--- config.mk ---
export PLATFORM = asap7
export DESIGN_NAME = mem_stage_lsu
export DESIGN_NICKNAME = d
export VERILOG_FILES = /design/src/rtl/mem_stage_lsu.sv
export SDC_FILE = /design/constraint.sdc
export NUM_CORES = 1
export LEC_CHECK = 0
export BUFFER_PORTS_ARGS = -buffer_cell BUFx2_ASAP7_75t_R
export CORE_ASPECT_RATIO = 1.5
export CORE_MARGIN = 1
export CORE_UTILIZATION = 42
export CORNER = BC
export CTS_CLUSTER_SIZE = 40
export DETAILED_ROUTE_END_ITERATION = 12
export GPL_ROUTABILITY_DRIVEN = 0
export SYNTH_ARGS = -nofsm -noshare
export SYNTH_HDL_FRONTEND = slang
export SYNTH_SLANG_ARGS = --single-unit
--- constraint.sdc ---
# times in ps, capacitances in fF
create_clock -name clk -period 310 [get_ports clk]
set_input_delay 46.5 -clock clk [delete_from_list [all_inputs] [get_ports clk]]
set_output_delay 46.5 -clock clk [all_outputs]
set_load 2 [all_outputs]
--- src/rtl/mem_stage_lsu.sv ---
// MEM-stage load/store unit: posted-store FIFO buffer in front of DATAMEM, 1-cycle load response.
// Build option MEMSTAGE_FWD_EN: store-buffer forwarding to loads (otherwise loads wait for an empty buffer).
module mem_stage_lsu #(
  parameter int SB_DEPTH = 4,
  parameter int ADDR_W   = 8,
  parameter int DATA_W   = 8,
  parameter int RD_W     = 3
) (
  input  logic                      clk,
  input  logic                      reset,
  input  logic                      req_valid,
  output logic                      req_ready,
  input  logic                      req_is_store,
  input  logic [ADDR_W-1:0]         req_addr,
  input  logic [DATA_W-1:0]         req_wdata,
  input  logic [RD_W-1:0]           req_rd,
  output logic                      resp_valid,
  output logic [DATA_W-1:0]         resp_data,
  output logic [RD_W-1:0]           resp_rd,
  output logic                      MemRead,
  output logic                      MemWrite,
  output logic [ADDR_W-1:0]         Addr,
  output logic [DATA_W-1:0]         Wdata,
  input  logic [DATA_W-1:0]         Rdata,
  output logic [$clog2(SB_DEPTH):0] sb_count
);
  localparam int PTR_W = $clog2(SB_DEPTH);
  localparam int CNT_W = PTR_W + 1;

  logic [SB_DEPTH-1:0][ADDR_W-1:0] sb_addr_q, sb_addr_d;
  logic [SB_DEPTH-1:0][DATA_W-1:0] sb_data_q, sb_data_d;
  logic [PTR_W-1:0]                head_q, head_d, tail_q, tail_d;
  logic [CNT_W-1:0]                cnt_q, cnt_d;
  logic                            resp_valid_q, resp_valid_d;
  logic [DATA_W-1:0]               resp_data_q, resp_data_d;
  logic [RD_W-1:0]                 resp_rd_q, resp_rd_d;

  logic              full, st_fire, ld_fire, mem_ld, drain, hit;
  logic [DATA_W-1:0] fwd_data;

  assign full = (cnt_q == CNT_W'(SB_DEPTH));

`ifdef MEMSTAGE_FWD_EN
  logic [PTR_W-1:0] idx;

  // Walk oldest->youngest with last-match-wins, so the youngest matching store supplies the data.
  always_comb begin
    hit      = 1'b0;
    fwd_data = '0;
    idx      = head_q;
    for (int i = 0; i < SB_DEPTH; i++) begin
      idx = head_q + PTR_W'(i);
      if ((CNT_W'(i) < cnt_q) && (sb_addr_q[idx] == req_addr)) begin
        hit      = 1'b1;
        fwd_data = sb_data_q[idx];
      end
    end
  end

  assign req_ready = !full;
`else
  assign hit       = 1'b0;
  assign fwd_data  = '0;
  // Without forwarding a load may only go once every older store has reached memory.
  assign req_ready = req_is_store ? !full : (cnt_q == '0);
`endif

  assign st_fire = !reset && req_valid && req_ready &&  req_is_store;
  assign ld_fire = !reset && req_valid && req_ready && !req_is_store;
  assign mem_ld  = ld_fire && !hit;
  assign drain   = !reset && !mem_ld && (cnt_q != '0);

  always_comb begin
    sb_addr_d    = sb_addr_q;
    sb_data_d    = sb_data_q;
    head_d       = head_q;
    tail_d       = tail_q;
    cnt_d        = cnt_q;
    resp_valid_d = ld_fire;
    resp_data_d  = resp_data_q;
    resp_rd_d    = resp_rd_q;
    if (st_fire) begin
      sb_addr_d[tail_q] = req_addr;
      sb_data_d[tail_q] = req_wdata;
      tail_d            = tail_q + PTR_W'(1);
    end
    if (drain) head_d = head_q + PTR_W'(1);
    case ({st_fire, drain})
      2'b10:   cnt_d = cnt_q + CNT_W'(1);
      2'b01:   cnt_d = cnt_q - CNT_W'(1);
      default: cnt_d = cnt_q;
    endcase
    if (ld_fire) begin
      resp_data_d = hit ? fwd_data : Rdata;
      resp_rd_d   = req_rd;
    end
  end

  always_ff @(posedge clk) begin
    if (reset) begin
      head_q       <= '0;
      tail_q       <= '0;
      cnt_q        <= '0;
      resp_valid_q <= 1'b0;
      resp_data_q  <= '0;
      resp_rd_q    <= '0;
    end else begin
      head_q       <= head_d;
      tail_q       <= tail_d;
      cnt_q        <= cnt_d;
      resp_valid_q <= resp_valid_d;
      resp_data_q  <= resp_data_d;
      resp_rd_q    <= resp_rd_d;
    end
  end

  // Entry storage needs no reset: occupancy alone says which entries are live.
  always_ff @(posedge clk) begin
    sb_addr_q <= sb_addr_d;
    sb_data_q <= sb_data_d;
  end

  assign MemRead    = mem_ld;
  assign MemWrite   = drain;
  assign Addr       = mem_ld ? req_addr : (drain ? sb_addr_q[head_q] : '0);
  assign Wdata      = drain ? sb_data_q[head_q] : '0;
  assign resp_valid = resp_valid_q;
  assign resp_data  = resp_data_q;
  assign resp_rd    = resp_rd_q;
  assign sb_count   = cnt_q;
endmodule

--- asap7_excerpts/config.mk ---
# Some lines of asap7/config.mk
# The design's config.mk overrides what is set with ?=.
export DONT_USE_CELLS          = *x1p*_ASAP7* *xp*_ASAP7*
export DONT_USE_CELLS          += SDF* ICG*
export PLACE_DENSITY ?= 0.60
export MIN_ROUTING_LAYER       ?= M2
export MIN_CLK_ROUTING_LAYER   ?= M4
export MAX_ROUTING_LAYER       ?= M7
--- asap7_excerpts/tech.lef ---
# Some lines of asap7/lef/asap7_tech_1x_201209.lef
LAYER M1
  TYPE ROUTING ;
  DIRECTION VERTICAL ;
  PITCH 0.036 ;
  WIDTH 0.018 ;
END M1
LAYER M2
  TYPE ROUTING ;
  DIRECTION HORIZONTAL ;
  WIDTH 0.018 ;
  PITCH 0.045 0.036 ;
END M2
LAYER M3
  TYPE ROUTING ;
  DIRECTION VERTICAL ;
  PITCH 0.036 ;
  WIDTH 0.018 ;
END M3
LAYER M4
  TYPE ROUTING ;
  DIRECTION HORIZONTAL ;
  PITCH 0.048 ;
  WIDTH 0.024 ;
END M4
LAYER M5
  TYPE ROUTING ;
  DIRECTION VERTICAL ;
  PITCH 0.048 ;
  WIDTH 0.024 ;
END M5
LAYER M6
  TYPE ROUTING ;
  DIRECTION HORIZONTAL ;
  PITCH 0.064 ;
  WIDTH 0.032 ;
END M6
LAYER M7
  TYPE ROUTING ;
  DIRECTION VERTICAL ;
  PITCH 0.064 ;
  WIDTH 0.032 ;
  TYPE ROUTING ;
  DIRECTION VERTICAL ;
END M7
# Some lines of asap7/lef/asap7sc7p5t_28_R_1x_220121a.lef
SITE asap7sc7p5t
  CLASS CORE ;
  SIZE 0.054 BY 0.270 ;
END asap7sc7p5t
--- asap7_excerpts/setRC.tcl ---
# Some lines of asap7/setRC.tcl
# Resistance in kohm and capacitance in fF, per um of wire. Final timing uses extracted values instead.
set_layer_rc -layer M2 -resistance 4.62311E-02 -capacitance 1.84542E-01
set_layer_rc -layer M3 -resistance 3.63251E-02 -capacitance 1.53955E-01
set_layer_rc -layer M4 -resistance 2.03083E-02 -capacitance 1.89434E-01
set_layer_rc -layer M5 -resistance 1.93005E-02 -capacitance 1.71593E-01
set_layer_rc -layer M6 -resistance 1.18619E-02 -capacitance 1.76146E-01
set_layer_rc -layer M7 -resistance 1.25311E-02 -capacitance 1.47030E-01
set_wire_rc -signal -resistance 3.23151E-02 -capacitance 1.73323E-01
set_wire_rc -clock -resistance 5.13971E-02 -capacitance 1.44549E-01
--- asap7_excerpts/cells.lib ---
/* Parts of the Liberty data used for synthesis and timing (excerpt, values as in the source).
   Cells: for some kinds of gate, the type with the most total area after synthesis. Some cells of
   the worst setup path after synthesis are included. Some of that path's arcs have their delay
   table, in full. Of an arc's conditions, only those that set its delay on the path are kept.
   Further tables are examples, with their first few index points only. Units and nominal
   conditions, the same in each file, are given once. Other cells, attributes and tables are
   omitted. */
/* asap7/lib/NLDM/asap7sc7p5t_AO_RVT_FF_nldm_211120.lib.gz */
library (asap7sc7p5t_AO_RVT_FF_nldm_211120) {
  delay_model : table_lookup;
  capacitive_load_unit (1,ff);
  leakage_power_unit : "1pW";
  time_unit : "1ps";
  voltage_unit : "1V";
  nom_temperature : 0;
  nom_voltage : 0.77;
  operating_conditions (PVT_0P77V_0C) {
    process : 1;
    temperature : 0;
    voltage : 0.77;
  }
  lu_table_template (delay_template_7x7_x1) {
    variable_1 : input_net_transition;
    variable_2 : total_output_net_capacitance;
  }
  power_lut_template (power_template_7x7_x1) {
    variable_1 : input_transition_time;
    variable_2 : total_output_net_capacitance;
  }
  cell (AO21x1_ASAP7_75t_R) {
    area : 0.08748;
    leakage_power () {
      value : 82.0151;
    }
    pin (Y) {
      direction : output;
      function : "(A1 * A2) + (B)";
      timing () {
        related_pin : "B";
        timing_sense : positive_unate;
        timing_type : combinational;
        when : "(!A1 * A2)";
        cell_fall (delay_template_7x7_x1) {
          index_1 ("5, 10, 20, 40, 80, 160, 320");
          index_2 ("0.72, 1.44, 2.88, 5.76, 11.52, 23.04, 46.08");
          values ( \
            "14.9859, 17.1689, 20.9613, 27.8794, 41.2786, 67.9014, 121.083", \
            "16.1007, 18.2854, 22.0666, 28.9953, 42.4014, 69.0261, 122.209", \
            "18.1893, 20.3957, 24.1997, 31.1317, 44.5267, 71.1549, 124.335", \
            "21.4145, 23.7052, 27.5874, 34.5734, 48.0512, 74.688, 127.859", \
            "26.231, 28.6314, 32.6428, 39.769, 53.2913, 80.0352, 133.199", \
            "33.7709, 36.3984, 40.5847, 47.8101, 61.3779, 88.0961, 141.433", \
            "45.2899, 48.1824, 52.787, 60.49, 74.245, 101.124, 154.347" \
          );
        }
      }
      internal_power () {
        related_pin : "B";
        when : "(!A1 * !A2)";
        rise_power (power_template_7x7_x1) {
          index_1 ("5, 10");
          index_2 ("0.72, 1.44");
          values ( \
            "0.124563, 0.130423", \
            "0.118582, 0.123404" \
          );
        }
      }
    }
    pin (A1) {
      direction : input;
      capacitance : 0.620008;
      rise_capacitance : 0.620008;
      fall_capacitance : 0.611597;
    }
    pin (A2) {
      direction : input;
      capacitance : 0.634173;
      rise_capacitance : 0.634173;
      fall_capacitance : 0.634001;
    }
    pin (B) {
      direction : input;
      capacitance : 0.634463;
      rise_capacitance : 0.626818;
      fall_capacitance : 0.634463;
    }
  }
}
/* asap7/lib/NLDM/asap7sc7p5t_OA_RVT_FF_nldm_211120.lib.gz */
library (asap7sc7p5t_OA_RVT_FF_nldm_211120) {
  lu_table_template (delay_template_7x7_x1) {
    variable_1 : input_net_transition;
    variable_2 : total_output_net_capacitance;
  }
  cell (OA211x2_ASAP7_75t_R) {
    area : 0.11664;
    leakage_power () {
      value : 109.87;
    }
    pin (Y) {
      direction : output;
      function : "(A1 * B * C) + (A2 * B * C)";
    }
    pin (A1) {
      direction : input;
      capacitance : 0.541166;
      rise_capacitance : 0.536639;
      fall_capacitance : 0.541166;
    }
    pin (A2) {
      direction : input;
      capacitance : 0.570419;
      rise_capacitance : 0.570067;
      fall_capacitance : 0.570419;
    }
    pin (B) {
      direction : input;
      capacitance : 0.437017;
      rise_capacitance : 0.437017;
      fall_capacitance : 0.430291;
    }
    pin (C) {
      direction : input;
      capacitance : 0.447261;
      rise_capacitance : 0.447261;
      fall_capacitance : 0.439142;
    }
  }
  cell (OA21x2_ASAP7_75t_R) {
    area : 0.10206;
    pin (Y) {
      direction : output;
      function : "(A1 * B) + (A2 * B)";
      timing () {
        related_pin : "B";
        timing_sense : positive_unate;
        timing_type : combinational;
        when : "(A1 * A2)";
        cell_fall (delay_template_7x7_x1) {
          index_1 ("5, 10, 20, 40, 80, 160, 320");
          index_2 ("1.44, 2.88, 5.76, 11.52, 23.04, 46.08, 92.16");
          values ( \
            "12.4677, 14.5516, 18.2006, 25.0519, 38.4863, 65.2578, 118.72", \
            "14.1352, 16.1933, 19.8461, 26.6951, 40.1495, 66.942, 120.383", \
            "17.1927, 19.2881, 22.9558, 29.818, 43.2566, 70.0209, 123.483", \
            "21.7549, 23.9414, 27.7033, 34.6294, 48.0322, 74.7743, 128.237", \
            "28.1035, 30.4625, 34.3515, 41.3422, 54.7656, 81.5446, 135.04", \
            "36.816, 39.4501, 43.5654, 50.6303, 64.0401, 90.7739, 144.264", \
            "49.3379, 52.345, 56.8778, 64.3144, 77.808, 104.664, 157.966" \
          );
        }
      }
    }
    pin (A1) {
      direction : input;
      capacitance : 0.618357;
      rise_capacitance : 0.61012;
      fall_capacitance : 0.618357;
    }
    pin (A2) {
      direction : input;
      capacitance : 0.64849;
      rise_capacitance : 0.64849;
      fall_capacitance : 0.648421;
    }
    pin (B) {
      direction : input;
      capacitance : 0.636321;
      rise_capacitance : 0.636321;
      fall_capacitance : 0.629252;
    }
  }
}
/* asap7/lib/NLDM/asap7sc7p5t_SIMPLE_RVT_FF_nldm_211120.lib.gz */
library (asap7sc7p5t_SIMPLE_RVT_FF_nldm_250407) {
  cell (AND3x1_ASAP7_75t_R) {
    area : 0.08748;
    cell_leakage_power : 64.4823;
    leakage_power () {
      value : 64.4823;
    }
    pin (Y) {
      direction : output;
      function : "(A * B * C)";
    }
    pin (A) {
      direction : input;
      capacitance : 0.653322;
      rise_capacitance : 0.652422;
      fall_capacitance : 0.653322;
    }
    pin (B) {
      direction : input;
      capacitance : 0.612447;
      rise_capacitance : 0.612447;
      fall_capacitance : 0.601276;
    }
    pin (C) {
      direction : input;
      capacitance : 0.645417;
      rise_capacitance : 0.645417;
      fall_capacitance : 0.633478;
    }
  }
}
/* asap7/lib/NLDM/asap7sc7p5t_SEQ_RVT_FF_nldm_220123.lib */
library (asap7sc7p5t_SEQ_RVT_FF_nldm_220123) {
  lu_table_template (delay_template_7x7) {
    variable_1 : input_net_transition;
    variable_2 : total_output_net_capacitance;
  }
  power_lut_template (passive_power_template_7x1) {
    variable_1 : input_transition_time;
  }
  cell (DFFHQNx1_ASAP7_75t_R) {
    area : 0.2916;
    leakage_power () {
      value : 150.698;
    }
    pin (QN) {
      direction : output;
      function : "IQN";
      timing () {
        related_pin : "CLK";
        timing_sense : non_unate;
        timing_type : rising_edge;
        cell_rise (delay_template_7x7) {
          index_1 ("5, 10, 20, 40, 80, 160, 320");
          index_2 ("0.72, 1.44, 2.88, 5.76, 11.52, 23.04, 46.08");
          values ( \
            "33.7549, 37.0862, 42.5329, 51.6495, 67.6078, 98.0141, 158.312", \
            "35.3278, 38.6193, 44.0722, 53.2093, 69.1807, 99.5755, 159.863", \
            "37.8917, 41.225, 46.6707, 55.7888, 71.7458, 102.15, 162.447", \
            "41.5975, 44.9369, 50.3807, 59.4977, 75.4545, 105.863, 166.15", \
            "46.4214, 49.7606, 55.2055, 64.3239, 80.2705, 110.691, 170.977", \
            "52.6827, 56.0193, 61.4665, 70.5944, 86.5556, 116.977, 177.287", \
            "60.1412, 63.481, 68.9239, 78.0464, 94.0076, 124.42, 184.711" \
          );
        }
      }
    }
    pin (CLK) {
      direction : input;
      capacitance : 0.52201;
      rise_capacitance : 0.517449;
      fall_capacitance : 0.52201;
      internal_power () {
        when : "(!D * !QN)";
        fall_power (passive_power_template_7x1) {
          index_1 ("5, 10, 20");
          values ( \
            "0.729938, 0.724046, 0.718802" \
          );
        }
      }
    }
    pin (D) {
      direction : input;
      capacitance : 0.62135;
      rise_capacitance : 0.62135;
      fall_capacitance : 0.619256;
    }
    ff (IQN,IQNN) {
      clocked_on : "CLK";
      next_state : "!D";
    }
  }
}
# == Use of the excerpt's cells after synthesis ==
# synth_cells_by_type
cell,n,area_um2
DFFHQNx1,83,24.203
AO21x1,65,5.686
OA211x2,47,5.482
AND3x1,35,3.062
OA21x2,19,1.939
types not in the excerpt (18),191,16.228
total,440,56.600

# == Cell delays on the worst setup path before layout ==
# OpenSTA, ideal clock, no wires.
# synth_launch
kind,register to output
launch_clk_at_ps,0.0
# synth_path_arcs
cell,pins,edges,input_slew_ps,fanout,load_cap_fF,arc_delay_ps,t_out_ps
DFFHQNx1,CLK->QN,rise->rise,0.0,5,4.65,46.6,46.6
AND3x1,B->Y,rise->rise,35.8,3,2.30,27.1,73.7
NOR2x1,B->Y,rise->fall,18.7,10,6.59,24.0,97.7
BUFx3,A->Y,fall->fall,36.7,10,7.66,26.8,124.6
OA21x2,B->Y,fall->fall,16.6,1,0.63,15.0,139.6
AO21x1,B->Y,fall->fall,6.1,1,2.00,18.9,158.5
# synth_path_end
t_arrival_ps,158.5
required_time_ps,263.5
path_slack_ps,105.0

==> out/qor.csv <==
stage,metric,value,unit
global_route,wire length of the first global-routing pass,1888,µm
drt,ratio of routed vias to standard cells,6.564,
drt,Pre-Repair DR Iteration Count,3,
synth,Mapped Area,56.60,µm²
floorplan,die area,186.1,µm²
global_route,global routing usage summed across all routing layers,7.979,%
run,number of max-cap violations,0,
synth,library cell with the highest instance count after synthesis,DFFHQNx1_ASAP7_75t_R,
clocking,TritonCTS buffer count,9,
sta,maximum achievable frequency,3449,MHz
clocking,CTS tree,done,
worst_setup_path,reg-to-reg setup timing slack,105,ps
synth,largest area contributor in the synthesized netlist,DFFHQNx1_ASAP7_75t_R,
power_and_ir_drop,total power of the final layout,0.9342,mW
sta,final setup vio count,0,
drt,WL final,1188,µm
clocking,number of buffers inserted to repair setup after CTS,0,
clocking,library cell used as clock root buffer,BUFx4_ASAP7_75t_R,
clocking,CTS hold repair buffers,0,
sta,slew margin rel.,66.22,%
run_status,run status,finished clean,
worst_setup_path,Setup crit start kind,register,
worst_setup_path,Critical Path AT,243,ps
synth,most used standard cells in the synthesized netlist,"83 x DFFHQNx1_ASAP7_75t_R, 65 x AO21x1_ASAP7_75t_R, 52 x INVx1_ASAP7_75t_R, 47 x OA211x2_ASAP7_75t_R, 35 x AND3x1_ASAP7_75t_R",
global_route,vias in the first global route,3882,
synth,post-synthesis register bit count,83,
sta,Sum Neg Setup Slack,0,ps
synth,number of cells produced by synthesis,440,
power_and_ir_drop,total leakage power,41.76,nW
worst_setup_path,Worst Path Max Fanout,20,
final_layout,synthesis-to-finish area growth,12.62,%
sta,final critical-path share of the clock period,93.52,%
clocking,H-tree depth reported by CTS,3,
placement,IO buf count,64,
floorplan,Core ar.,132.7,µm²
worst_setup_path,Worst R2R End,sb_addr_q[1]$_DFFE_PP_,
synth,synth warn,1,
final_layout,fraction of final layout cells sized beyond drive strength 1,38.38,%
floorplan,Initial Utilization,42.66,%
clocking,number of clock sinks,83,
power_and_ir_drop,PwrDens,14660,mW/mm²
clocking,Clock transition at path regs,19,ps
final_layout,# nets final,521,
worst_hold_path,hold path start,req_wdata[7],
floorplan,vertical extent of the die,16.22,µm
worst_setup_path,endpoint kind of the worst setup timing path,output pin,
synth,async set-or-reset flop fraction in the synthesized netlist,0,%
drt,vias,3932,
worst_hold_path,hold path endpoint,sb_data_q[23]$_DFFE_PP_,
placement,total half-perimeter wirelength after legalization and detailed placement,777.8,µm
floorplan,Ports,65,
power_and_ir_drop,worst IR drop on VDD,3121,µV
global_route,global route total overflow,0,
drt,drc violations,0,
final_layout,antenna fix cells,0,
clocking,clock insertion delay at the later pin of the skew report,46,ps
sta,number of hold violations in the final report,0,
synth,sequential fraction of the synthesis area,42.76,%
synth,area share of the leading cell type in the synthesized netlist,42.76,%
worst_setup_path,count of cells along the worst register-to-register path,5,
synth,primary flip-flop cell chosen by synthesis mapping,DFFHQNx1_ASAP7_75t_R,
synth,post-synthesis average cell area,0.1286,µm²
worst_hold_path,Hold Path Class,in2reg,
worst_setup_path,RR Startpoint,sb_count[0]$_SDFFE_PP0P_,
sta,Clock Skews,2.316,ps
drt,routed len/inst,1.983,µm
sta,count of pins over their slew limit,0,
synth,post-synth net total,471,
floorplan,Die X,11.48,µm
drt,Starting DRT DRC Count,107,
worst_setup_path,kind of critical path,reg2out,
clocking,clock buffer depth,2,
drt,Detail Route Antenna Nets,0,
floorplan,std cell rows,52,
worst_setup_path,endpoint required time on the critical path,264,ps
sta,Slew @ Worst Pin,108.1,ps
sta,setup repair after global routing missed its margin,no,
synth,top post-synthesis cells by area,"DFFHQNx1_ASAP7_75t_R 43%, AO21x1_ASAP7_75t_R 10%, OA211x2_ASAP7_75t_R 9.7%",
synth,count of distinct cell types in the synthesized netlist,23,
worst_hold_path,WHS Path Cells,2,
sta,time the worst path needs with I/O delays and setup,289.9,ps
global_route,pin count of the biggest net entering global routing,49,
clocking,count of instances resized after the clock tree is built,0,
[final cells by class]
cell class                 instances  area [µm²]
sequential                        83       24.22
fill                             724       68.93
multi-input combinational        270       26.80
timing repair buffer              71       5.395
inverter                          55       2.464
clock buffer                      16       1.837
tap                              104       3.033
[critical path, stage by stage (launching register included)]
cell                  delay, ps
DFFHQNx1_ASAP7_75t_R         53
NAND2x2_ASAP7_75t_R          14
OR5x1_ASAP7_75t_R            37
INVx1_ASAP7_75t_R            49
AO21x1_ASAP7_75t_R           24
BUFx2_ASAP7_75t_R            15
[state kept, by name (all words and copies together) (netlist names)]
name	count
sb_data_q	32
resp_data	8
head_q	2
resp_rd	3
tail_q	2
sb_count	3
resp_valid	1
sb_addr_q	32
[logic make-up after synthesis]
group | Yosys count | synth area share (%)
XOR/XNOR | 1 | 0.2834
buffers and inverters | 87 | 9.892
flip-flops | 83 | 42.76
AO/OA/AOI/OAI | 173 | 31.56
AND/OR/NAND/NOR | 96 | 15.51
[per-stage QoR]
stage / hold WS [ps] / cells / setup WS [ps] / cell area [µm²] / util (%)
final: 14.67 / 599 / 20.09 / 63.74 / 48.04
after global routing: 12.76 / 599 / 7.580 / 63.74 / 48.04
after CTS: 13.72 / 599 / 17.03 / 63.74 / 48.04
after detailed placement: 44.53 / 583 / 65.64 / 61.91 / 46.66
after global placement: 44.54 / 583 / 66.93 / 61.91 / 46.66
after floorplan: 43.65 / 440 / 105.0 / 56.60 / -
[power by group]
part	internal [mW]	switching, mW
Sequential	0.473	0.0275
Combinational	0.0869	0.0716
Clock	0.140	0.135
Total	0.700	0.234
[routing by layer]
metal	wire (µm)	track usage, %	up-vias
M7	0	0	-
M3	612	17.21	176
M6	0	0	0
M5	41	2.989	0
M2	444	15.88	2121
M4	90	2.592	40
M1	-	-	1595
[how the worst max path moves through the flow]
stage,start,to,slack (ps),cells after the start
floorplan,sb_count[0]$_SDFFE_PP0P_,Addr[3],105,5
global placement,reset,Addr[3],67,5
detailed placement,reset,Addr[4],66,5
CTS,sb_count[1]$_SDFFE_PP0P_,Addr[4],17,5
global route,sb_count[1]$_SDFFE_PP0P_,Addr[5],8,5
finish,sb_count[1]$_SDFFE_PP0P_,Addr[4],20,5
[layout by cell type (no fill, tap or decap), types with 5 or more instances in the layout]
master / Yosys / final
OA21x2_ASAP7_75t_R: 19 / 19
AND3x1_ASAP7_75t_R: 35 / 35
BUFx2_ASAP7_75t_R: 15 / 67
OR2x2_ASAP7_75t_R: 12 / 12
DFFHQNx1_ASAP7_75t_R: 83 / 82
AO21x2_ASAP7_75t_R: 10 / 10
BUFx3_ASAP7_75t_R: 6 / 5
BUFx4_ASAP7_75t_R: 0 / 9
INVx1_ASAP7_75t_R: 52 / 52
OA211x2_ASAP7_75t_R: 47 / 47
NAND2x1_ASAP7_75t_R: 33 / 33
AO21x1_ASAP7_75t_R: 65 / 65
AOI21x1_ASAP7_75t_R: 32 / 32
Note: power is estimated with default switching activity, not from simulation.
